`src/rtl/lsu_pkg.sv`:
```
// Shared encodings, FSM state type and lane helpers for the load/store memory port.
package lsu_pkg;

  localparam logic [1:0] SIZE_WORD = 2'b00;
  localparam logic [1:0] SIZE_HALF = 2'b01;
  localparam logic [1:0] SIZE_BYTE = 2'b10;

  typedef enum logic [1:0] {IDLE, BUS, RESP} state_e;

  // Size 2'b11 falls into the default (word) arm of every helper.
  function automatic logic [3:0] be_gen(input logic [1:0] size, input logic [1:0] off);
    case (size)
      SIZE_HALF: return 4'b0011 << off;
      SIZE_BYTE: return 4'b0001 << off;
      default:   return 4'b1111;
    endcase
  endfunction

  function automatic logic [31:0] lane_mask(input logic [1:0] size);
    case (size)
      SIZE_HALF: return 32'h0000_ffff;
      SIZE_BYTE: return 32'h0000_00ff;
      default:   return 32'hffff_ffff;
    endcase
  endfunction

  function automatic logic [1:0] align_off(input logic [1:0] size, input logic [1:0] off);
    case (size)
      SIZE_HALF: return {off[1], 1'b0};
      SIZE_BYTE: return off;
      default:   return 2'b00;
    endcase
  endfunction

  function automatic logic misaligned(input logic [1:0] size, input logic [1:0] off);
    case (size)
      SIZE_HALF: return off[0];
      SIZE_BYTE: return 1'b0;
      default:   return off != 2'b00;
    endcase
  endfunction

endpackage

```
`src/rtl/lsu_lane_align.sv`:
```
// Combinational byte-lane steering: store enables/replication and load right-justification.
module lsu_lane_align
  import lsu_pkg::*;
(
  input  logic [1:0]  size,
  input  logic [1:0]  off,
  input  logic [31:0] wdata,
  input  logic [31:0] mem_rdata,
  output logic [3:0]  be,
  output logic [31:0] lane_wdata,
  output logic [31:0] rdata
);

  always_comb begin
    be = be_gen(size, off);
    case (size)
      SIZE_HALF: lane_wdata = {2{wdata[15:0]}};
      SIZE_BYTE: lane_wdata = {4{wdata[7:0]}};
      default:   lane_wdata = wdata;
    endcase
    rdata = (mem_rdata >> {off, 3'b000}) & lane_mask(size);
  end

endmodule

```
`src/rtl/lsu_mem_port.sv`:
```
// Load/store port with req/ack bus handshake and timeout.
// Optional LSU_MISALIGN_TRAP_EN: misaligned accesses error out without a bus cycle.
module lsu_mem_port
  import lsu_pkg::*;
#(
  parameter int unsigned TIMEOUT_CYC = 16,
  parameter int unsigned CNT_W       = 5
) (
  input  logic        clk,
  input  logic        rst,
  input  logic        req_valid,
  output logic        req_ready,
  input  logic        req_we,
  input  logic [1:0]  req_size,
  input  logic [31:0] req_addr,
  input  logic [31:0] req_wdata,
  output logic        rsp_valid,
  output logic [31:0] rsp_rdata,
  output logic        rsp_err,
  output logic        mem_req,
  output logic        mem_we,
  output logic [31:0] mem_addr,
  output logic [3:0]  mem_be,
  output logic [31:0] mem_wdata,
  input  logic        mem_ack,
  input  logic [31:0] mem_rdata,
  output logic        busy
);

  state_e state_q, state_d;
  logic [CNT_W-1:0] cnt_q;
  logic [1:0]  size_q, off_q;
  logic        we_q;
  logic [31:0] rdata_q;
  logic        err_q;
  logic [31:0] addr_q, wdata_q;
  logic [3:0]  be_q;

  logic        accept, expired, trap;
  logic [1:0]  req_off, al_size, al_off;
  logic [3:0]  al_be;
  logic [31:0] al_wdata, al_rdata;

  assign accept  = (state_q == IDLE) && req_valid;
  assign expired = cnt_q == CNT_W'(TIMEOUT_CYC - 1);
  assign req_off = align_off(req_size, req_addr[1:0]);
`ifdef LSU_MISALIGN_TRAP_EN
  assign trap = misaligned(req_size, req_addr[1:0]);
`else
  assign trap = 1'b0;
`endif

  // One aligner serves both directions: request fields in IDLE, latched fields in BUS.
  assign al_size = (state_q == IDLE) ? req_size : size_q;
  assign al_off  = (state_q == IDLE) ? req_off : off_q;

  lsu_lane_align u_align (
    .size       (al_size),
    .off        (al_off),
    .wdata      (req_wdata),
    .mem_rdata  (mem_rdata),
    .be         (al_be),
    .lane_wdata (al_wdata),
    .rdata      (al_rdata)
  );

  always_ff @(posedge clk) begin
    if (rst) state_q <= IDLE;
    else     state_q <= state_d;
  end

  always_comb begin
    state_d = state_q;
    unique case (state_q)
      IDLE: if (accept) state_d = trap ? RESP : BUS;
      BUS:  if (mem_ack || expired) state_d = RESP;
      RESP: state_d = IDLE;
      default: state_d = IDLE;
    endcase
  end

  always_comb begin
    req_ready = state_q == IDLE;
    busy      = state_q != IDLE;
    mem_req   = state_q == BUS;
    rsp_valid = state_q == RESP;
  end

  always_ff @(posedge clk) begin
    if (rst) begin
      cnt_q   <= '0;
      size_q  <= SIZE_WORD;
      off_q   <= 2'b00;
      we_q    <= 1'b0;
      rdata_q <= '0;
      err_q   <= 1'b0;
      addr_q  <= '0;
      wdata_q <= '0;
      be_q    <= '0;
    end else begin
      cnt_q <= (state_q == BUS) ? cnt_q + 1'b1 : '0;
      if (accept) begin
        size_q  <= al_size;
        off_q   <= req_off;
        we_q    <= req_we;
        addr_q  <= {req_addr[31:2], 2'b00};
        wdata_q <= al_wdata;
        be_q    <= req_we ? al_be : 4'b1111;
        rdata_q <= '0;
        err_q   <= trap;
      end else if (state_q == BUS) begin
        // Ack wins over a simultaneous timeout expiry.
        if (mem_ack) begin
          rdata_q <= we_q ? 32'h0 : al_rdata;
          err_q   <= 1'b0;
        end else if (expired) begin
          rdata_q <= '0;
          err_q   <= 1'b1;
        end
      end
    end
  end

  assign rsp_rdata = rdata_q;
  assign rsp_err   = err_q;
  assign mem_we    = we_q;
  assign mem_addr  = addr_q;
  assign mem_be    = be_q;
  assign mem_wdata = wdata_q;

endmodule
```
`config.mk`:
```
export PLATFORM = ihp-sg13g2
export DESIGN_NAME = lsu_mem_port
export DESIGN_NICKNAME = d
export VERILOG_FILES = /design/src/rtl/lsu_pkg.sv /design/src/rtl/lsu_lane_align.sv /design/src/rtl/lsu_mem_port.sv
export SDC_FILE = /design/constraint.sdc
export NUM_CORES = 1
export LEC_CHECK = 0
export BUFFER_PORTS_ARGS = -buffer_cell sg13g2_buf_2
export CAP_MARGIN = 20
export CORE_ASPECT_RATIO = 1.2
export CORE_UTILIZATION = 52
export CTS_BUF_LIST = sg13g2_buf_8
export DETAILED_ROUTE_END_ITERATION = 7
export GPL_TIMING_DRIVEN = 0
export MAX_ROUTING_LAYER = Metal4
export PLACE_DENSITY = 0.91
export SLEW_MARGIN = 20
export SYNTH_ARGS = -nofsm -noshare
export SYNTH_HDL_FRONTEND = slang
export SYNTH_SLANG_ARGS = --single-unit
```
`constraint.sdc`:
```
create_clock -name clk -period 1.7 [get_ports clk]
set_input_delay 0.17 -clock clk [delete_from_list [all_inputs] [get_ports clk]]
set_output_delay 0.17 -clock clk [all_outputs]
set_load 0.1 [all_outputs]
```
==> run metrics, run 1 <==
Syn Area/Cell 17.19 um2; vias in the first global route 5,189; Final Hold Fails 0; Final setup viols 0; CTS Sinks around 110; antenna cell count 0; Worst-path clk slew 0.03 ns; Layout fillers between 800 and 900; Gate Count Post-Synth 574; grt ovf 0; Yosys cell types 33; clock tree from TritonCTS built; Slew headroom 0.8442; count of input and output buffers a little over 200; global-route wire length before repair 37,610 um; num ports 209; Root Buffer buf_8; TAP cells 0; Max Root-Sink Buffers 2; DIE AREA 29,890 um2; die height about 190 um; Crit. End Element flip-flop; crit start category flip-flop; Synth area leader dfrbpq_1; Core ar. roughly 18,000 um2; initial antenna violation count 0; RePlAce Congestion approximately 0.72; pin count of the biggest net entering global routing 17; setup TNS 0 ns; Non-Filler Instances 944; Peak VDD IR 11.42 mV; share of layout cells above drive strength 1 0.2765; CP Max Fanout 8; hold_sp req_addr[7]; Layout Skew 0.004340 ns; final net count 1,048; DRT iter0 DRCs approximately 350; Metal2 usage 0.3038; H-tree depth 4; Final period util 0.9607; routed via count 5,193; Post-Syn Area about 10000 um2; Layout area overhead 34.57%; Metal3 usage 0.1697; Worst Path Required ~1.8 ns; Tightest Hold Check Type in2reg; WL final 25,480 um; max_cap viols 0; Setup crit start state_q[1]; CP arrival 1.74 ns; max-slew violations 0; DRC viols 0; largest cells by area after synthesis dfrbpq_1 55%, nand2_1 10%, mux2_1 7.7%; TritonCTS Buffers 17; RSZ-0062 raised after global routing no; GRT Resource Usage Total 0.1593; drt wl/cell 26.99 um; slew at the pin closest to its max-slew limit 0.3907 ns; dpl cells 923; post-DP HPWL 21,230 um; Power Density 475.4 nW/um2; leakage power 408.4 nW; Synth top area share 0.5511; GRT busiest layer Metal2; violated checks max-fanout violations; Worst Path Class, Setup reg2reg; flop and latch count out of synthesis 111; ANT nets after route 0; sequential area share after synthesis 0.5511; die width 160.8 um; Ys Warns 1; initial core utilization 0.5343; min cycle time layout 1.633 ns; FMAX between 600 and 700 MHz; Critical R2R Launch state_q[1]; Final Total Pwr approximately 0.0063 W; Metal4 usage 0.0009276; drt first pass iters 5; number of max-fanout violations in the final report 1; vias per std cell 5.501; status finished with violations; std cell rows 39; worst-skew pair later-pin latency 0.24 ns
cell families after synthesis:
| family | count (synthesis) | synth area share |
|---|---|---|
| flip-flops | 111 | 0.5511 |
| XOR/XNOR | 7 | 0.01030 |
| other | 2 | 0.001471 |
| multiplexers | 42 | 0.07723 |
| AO/OA/AOI/OAI | 93 | 0.09959 |
| buffers and inverters | 72 | 0.06086 |
| AND/OR/NAND/NOR | 247 | 0.1995 |
state kept, by name, indices dropped and copies added, names as in the netlist:
register   flops
mem_wdata     32
rsp_rdata     32
mem_addr      30
cnt_q          5
mem_be         4
off_q          2
size_q         2
state_q        2
mem_we         1
rsp_err        1
metal layers:
metal	up-vias	routed length, um
Metal4	0	1032
Metal5	-	0
Metal1	2649	-
Metal3	177	11020
Metal2	2367	13430
cell usage after synthesis, drive strengths merged:
master	number
o21ai	11
a21oi	46
xor2	4
nand3b	4
nor4	4
nor3	19
buf	43
nand4	1
inv	29
mux2	42
a221oi	19
tielo	1
nand3	19
nand2b	4
and2	3
a22oi	17
nor2b	4
dfrbpq	111
or2	3
nor2	48
nand2	137
and3	1
tiehi	1
xnor2	3
cells in the final DEF, fill, tap and decap left out, types with 3 or more instances in the layout:
cell type / count
nor2_1: 46
a22oi_1: 17
a21oi_1: 45
or2_1: 3
a221oi_1: 19
nand3b_1: 4
tiehi: 111
xor2_1: 4
nor2b_1: 3
nand2b_1: 4
and2_1: 3
buf_8: 23
o21ai_1: 11
buf_4: 9
nand3_1: 19
buf_2: 219
nand2_1: 137
inv_1: 29
buf_1: 50
mux2_1: 42
xnor2_1: 3
dfrbpq_1: 109
nor3_1: 18
power by group:
part           internal [W]  switching (W)  total (W)
logic              0.000343       0.000870    0.00121
clock network      0.000731       0.000610    0.00134
registers           0.00371      0.0000488    0.00376
total               0.00478        0.00153    0.00631
worst max-delay path, cell delays in order, from the launching register on:
cell and delay, ns:
dfrbpq_2 0.20, or2_1 0.13, buf_8 0.09, inv_8 0.02, buf_2 0.12, mux2_1 0.19
buf_4 0.09, buf_4 0.11, buf_2 0.11, buf_4 0.11, a221oi_1 0.20, a221oi_1 0.11
layout make-up:
cell class	instances	area, um2	area share
repair buffers	241	2192	0.1651
flip-flops and latches	111	5441	0.4098
clock buffers	17	401.0	0.03020
plain buffers	43	430.0	0.03238
tie cells	113	820.1	0.06176
inverters	29	170.6	0.01284
multi-input cells	389	3819	0.2876
clock inverters	1	5.443	0.0004099
timing repair:
item / in CTS / in global routing
endpoints found under the hold margin: 0 / 0
pin swaps: 2 / 0
hold buffers: 0 / 0
gates resized for setup: 10 / 8
endpoints found under the setup margin: 48 / 26
setup buffers: 3 / 0
worst paths after layout:
kind / endpoint / slack (ns) / cells after the start
min: mem_addr[7] / 0.1 / 3
max reg2reg: mem_wdata[31] / 0.07 / 11
max: mem_wdata[31] / 0.07 / 11
min reg2reg: rsp_rdata[3] / 0.28 / 2
stage by stage:
stage | worst slack [ns] | instance area (um2) | hold WS [ns] | utilization
floorplan | 0.2081 | 10670 | 0.2758 | -
global placement | 0.2974 | 12520 | 0.2695 | 0.6777
detailed placement | -0.2775 | 12770 | 0.2733 | 0.6914
CTS | 0.02549 | 13250 | 0.08081 | 0.7176
global route | 0.003591 | 13280 | 0.07994 | 0.7190
finish | 0.06674 | 13280 | 0.09945 | 0.7190
Power figures use the tool's default switching activity.
==> run 2, diff against run 1 <==
--- a/config.mk
+++ b/config.mk
@@ -14,7 +14,8 @@
 export GPL_TIMING_DRIVEN = 0
 export MAX_ROUTING_LAYER = Metal4
 export PLACE_DENSITY = 0.91
-export SLEW_MARGIN = 20
+export RECOVER_POWER = 50
+export SLEW_MARGIN = 15
 export SYNTH_ARGS = -nofsm -noshare
 export SYNTH_HDL_FRONTEND = slang
 export SYNTH_SLANG_ARGS = --single-unit
==> run metrics, run 2 (synthesis results as in run 1) <==
WL final about 25,000 um; CP Max Fanout 8; combinational power share 0.188; share of layout cells above drive strength 1 0.1706; Final setup viols 0; min cycle time layout 1.609 ns; max_cap viols 0; Tightest Hold Check Type in2reg; number of max-fanout violations in the final report 1; Layout fillers 933; die width roughly 160 um; Root Buffer buf_8; FF/Latch Area 5441 um2; max-slew violations 0; vias per std cell 5.501; dpl cells a little over 900; grt ovf 0; TAP cells 0; Crit. End Element flip-flop; status finished with violations; pin count of the biggest net entering global routing 17; DRT iter0 DRCs between 300 and 400; antenna cell count 0; drt first pass iters 5; setup ws final ~0.09 ns; global-route wire length before repair 37,610 um; Power Density 479.4 nW/um2; CTS hold repair buffers 0; CTS Sinks approximately 110; clock tree from TritonCTS built; count of input and output buffers 203; leakage power just over 400 nW; RSZ-0062 raised after global routing no; Reg power frac 0.598; slew at the pin closest to its max-slew limit 0.4603 ns; ANT nets after route 0; Worst-path clk slew 0.03 ns; worst-skew pair later-pin latency 0.24 ns; initial antenna violation count 0; RePlAce Congestion 0.7236; Layout Skew ~0.0048 ns; violated checks max-fanout violations; Worst Path Class, Setup reg2reg; H-tree depth 4; Layout area overhead 32.71%; routed via count about 5,200; Internal 0.004754 W; initial core utilization 0.5343; Worst Path Required 1.80 ns; die height about 190 um; TritonCTS Buffers 17; num ports 209; Final Hold Fails 0; DRC viols 0; Switching Share 0.2426; Peak VDD IR 9.545 mV; vias in the first global route 5,189; std cell rows 39; fin util 0.7091; Slew headroom 0.8164; drt wl/cell 26.84 um; Multi-input gate area 3816 um2; Max Root-Sink Buffers 2; crit start category flip-flop; Non-Filler Instances between 900 and 1,000; Sw Pwr 0.001523 W; commonest non-fill, non-tap cell in the layout buf_1; GRT Resource Usage Total 0.1593; FMAX 621.7 MHz; DIE AREA 29,890 um2; clock network power share 0.213; Final period util 0.9462; setup TNS 0 ns; dpl ws -0.2775 ns; most frequent cells in the layout 149 x buf_1, 137 x nand2_1, 120 x buf_2, 111 x tiehi, 109 x dfrbpq_1; final net count 1,048; post-DP HPWL 21,230 um; CP arrival about 1.7 ns; Core ar. 18,470 um2
-- run 2: cell types whose count changed in the layout (fill, tap and decap cells not counted) --
| cell | delta |
|---|---|
| nor2b_2 | -1 |
| nor2b_1 | +1 |
| buf_2 | -99 |
| buf_1 | +99 |
-- run 2: routing by layer --
metal	up-vias	GRT usage	routed length [um]
Metal4	0	0.0009276	1079
Metal3	182	0.1697	10910
Metal5	-	-	0
Metal2	2364	0.3038	13350
Metal1	2647	-	-
-- run 2: timing repair --
item	CTS	global route
endpoints found under the setup margin	48	26
resized for setup	10	8
pin swaps	2	0
hold endpoints to repair	0	0
setup buffers	3	0
-- run 2: critical path: stages, from the launching register on --
cell      delay [ns]
dfrbpq_2        0.20
or2_1           0.13
buf_8           0.09
inv_8           0.02
buf_2           0.12
mux2_1          0.18
buf_4           0.09
buf_4           0.11
buf_2           0.11
buf_4           0.11
a221oi_1        0.19
a221oi_1        0.11
-- run 2: power groups by stage --
stage	sequential, W	clock [W]	combinational, W
after CTS	0.00376	0.00136	0.00120
after global placement	0.00379	0	0.00114
final	0.00376	0.00134	0.00118
after floorplan	0.00424	0	0.000390
after detailed placement	0.00379	0	0.00119
after global routing	0.00376	0.00146	0.00125
-- run 2: cell type report --
type | instances | share of cell area
Tie cell | 113 | 0.06262
Timing Repair Buffer | 241 | 0.1536
Clock buffer | 17 | 0.03062
Buffer | 43 | 0.03283
Inverter | 29 | 0.01302
Clock inverter | 1 | 0.0004156
Sequential cell | 111 | 0.4155
Multi-Input combinational cell | 389 | 0.2914
-- run 2: final timing paths --
check                    start       endpoint  slack [ns]  cells past startpoint
hold reg to reg   rsp_rdata[3]   rsp_rdata[3]        0.28                      2
setup reg to reg    state_q[1]  mem_wdata[31]        0.09                     11
hold / removal     req_addr[7]    mem_addr[7]        0.10                      3
setup / recovery    state_q[1]  mem_wdata[31]        0.09                     11
-- run 2: metrics by stage --
step                power, W  hold slack (ns)  instance area (um2)
floorplan           0.004630           0.2758                10670
global placement    0.004922           0.2695                12520
detailed placement  0.004979           0.2733                12770
CTS                 0.006321          0.08081                13250
global route        0.006475          0.07994                13100
finish              0.006278           0.1006                13100
==> run 3, diff against run 2 <==
--- a/config.mk
+++ b/config.mk
@@ -8,12 +8,12 @@
 export BUFFER_PORTS_ARGS = -buffer_cell sg13g2_buf_2
 export CAP_MARGIN = 20
 export CORE_ASPECT_RATIO = 1.2
-export CORE_UTILIZATION = 52
+export CORE_UTILIZATION = 56
 export CTS_BUF_LIST = sg13g2_buf_8
 export DETAILED_ROUTE_END_ITERATION = 7
 export GPL_TIMING_DRIVEN = 0
 export MAX_ROUTING_LAYER = Metal4
-export PLACE_DENSITY = 0.91
+export PLACE_DENSITY = 0.95
 export RECOVER_POWER = 50
 export SLEW_MARGIN = 15
 export SYNTH_ARGS = -nofsm -noshare
==> constraint.sdc (replaced) <==
create_clock -name clk -period 2 [get_ports clk]
set_input_delay 0.2 -clock clk [delete_from_list [all_inputs] [get_ports clk]]
set_output_delay 0.2 -clock clk [all_outputs]
set_load 0.1 [all_outputs]
==> run metrics, run 3 (synthesis results as in run 1) <==
DIE AREA 28,180 um2; routed via count 5,284; slew at the pin closest to its max-slew limit 0.4536 ns; initial antenna violation count 0; CTS Sinks 111; Area after DPL approximately 13,000 um2; post-DP HPWL 21,670 um; delay of the slowest critical-path stage 0.21 ns; DR top layer Metal4; Tightest Hold Check Type in2reg; CP arrival 1.95 ns; WL final around 26,000 um; max_cap viols 0; setup TNS 0 ns; worst-skew pair later-pin latency 0.24 ns; total length of routed Metal3 wires 10,750 um; Max Root-Sink Buffers 2; Layout area overhead 31.90%; Final Hold Fails 0; grt ovf 0; num ports between 200 and 250; crit start category flip-flop; Power Density 409.8 nW/um2; WHS 0.1354 ns; Final setup viols 0; Worst Path Class, Setup reg2reg; TAP cells 0; violated checks max-fanout violations; min cycle time layout ~1.9 ns; clock tree from TritonCTS built; vias in the first global route between 5,000 and 6,000; FMAX 531.9 MHz; DRT iter0 DRCs 366; status finished with violations; count of input and output buffers 203; Worst-path clk slew 0.03 ns; drt wl/cell 27.44 um; RePlAce Congestion 0.7233; Final period util 0.9400; slowest CP cell dfrbpq_1; GRT Resource Usage Total 0.1678; final net count 1,046; die height 180.4 um; antenna cell count 0; H-tree depth 4; share of layout cells above drive strength 1 0.1550; ANT nets after route 0; number of max-fanout violations in the final report 1; global-route wire length before repair 38,470 um; Root Buffer buf_8; most frequent cells in the layout 159 x buf_1, 137 x nand2_1, 113 x buf_2, 111 x dfrbpq_1, 111 x tiehi; die width approximately 160 um; pin count of the biggest net entering global routing 17; final design area excluding fillers 13,020 um2; vias per std cell 5.609; fin util 0.7521; max-slew violations 0; CP Max Fanout 8; Slew headroom 0.8191; Metal2 Routed Length 13,370 um; TritonCTS Buffers 17; WL Metal4 1738 um; std cell rows 38; Layout Skew 0.009072 ns; DRC viols 0; Layout fillers 800; CTS hold repair buffers 0; initial core utilization 0.5702; RSZ-0062 raised after global routing no; drt first pass iters 5; commonest non-fill, non-tap cell in the layout buf_1; Core ar. 17,310 um2; Crit. End Element flip-flop; leakage power approximately 340 nW; crit-path cells or2_1 > buf_8 > inv_8 > buf_1 > mux2_1 > buf_4 > buf_2 > buf_2 > buf_1 > nand2b_1 > nand2b_1 > a221oi_1; Peak VDD IR 5.842 mV; Worst Path Required 2.07 ns
run 3: final timing paths:
kind | start | end | slack (ns) | cells after the start
worst max register to register | state_q[1] | mem_be[1] | 0.12 | 12
worst max-delay path | state_q[1] | mem_be[1] | 0.12 | 12
worst min register to register | rsp_rdata[1] | rsp_rdata[1] | 0.28 | 2
worst min-delay path | req_addr[26] | mem_addr[26] | 0.14 | 3
run 3: where the power goes:
group | switching (W) | total (W) | internal, W
combinational | 0.000740 | 0.000996 | 0.000256
sequential | 0.0000408 | 0.00319 | 0.00315
clock | 0.000523 | 0.00115 | 0.000622
total | 0.00130 | 0.00533 | 0.00403
run 3: metal layers:
layer | up-vias | track usage
Metal5 | - | -
Metal4 | 0 | 0.007826
Metal3 | 265 | 0.1763
Metal2 | 2373 | 0.3171
Metal1 | 2646 | -
run 3: repair_timing:
item | CTS | global route
setup endpoints to repair | 0 | 17
setup buffers | 0 | 1
gates resized for setup | 0 | 2
run 3: worst max-delay path, delay by kind of cell (launching register included):
| family | cells | cell delay [ns] |
|---|---|---|
| buffers and inverters | 7 | 0.83 |
| and+or+nand+nor | 3 | 0.31 |
| DFF | 1 | 0.21 |
| muxes | 1 | 0.20 |
| AOI/OAI and AO/OA | 1 | 0.18 |
run 3: layout make-up:
| class | count | area (um2) | area share |
|---|---|---|---|
| tie | 113 | 820.1 | 0.06301 |
| multi-input combinational | 389 | 3812 | 0.2929 |
| buffer | 43 | 430.0 | 0.03304 |
| inverter | 29 | 170.6 | 0.01310 |
| sequential | 111 | 5438 | 0.4178 |
| clock inverter | 1 | 5.443 | 0.0004182 |
| timing repair buffer | 239 | 1940 | 0.1490 |
| clock buffer | 17 | 401.0 | 0.03081 |
run 3: through the flow:
step                      setup slack, ns  power (W)  instances
after floorplan                    0.5081   0.003935        685
after global placement             0.5562   0.004179        888
after detailed placement          0.03834   0.004233        923
after CTS                         0.02736   0.005370        941
after global routing              0.01891   0.005494        942
final                              0.1201   0.005335        942
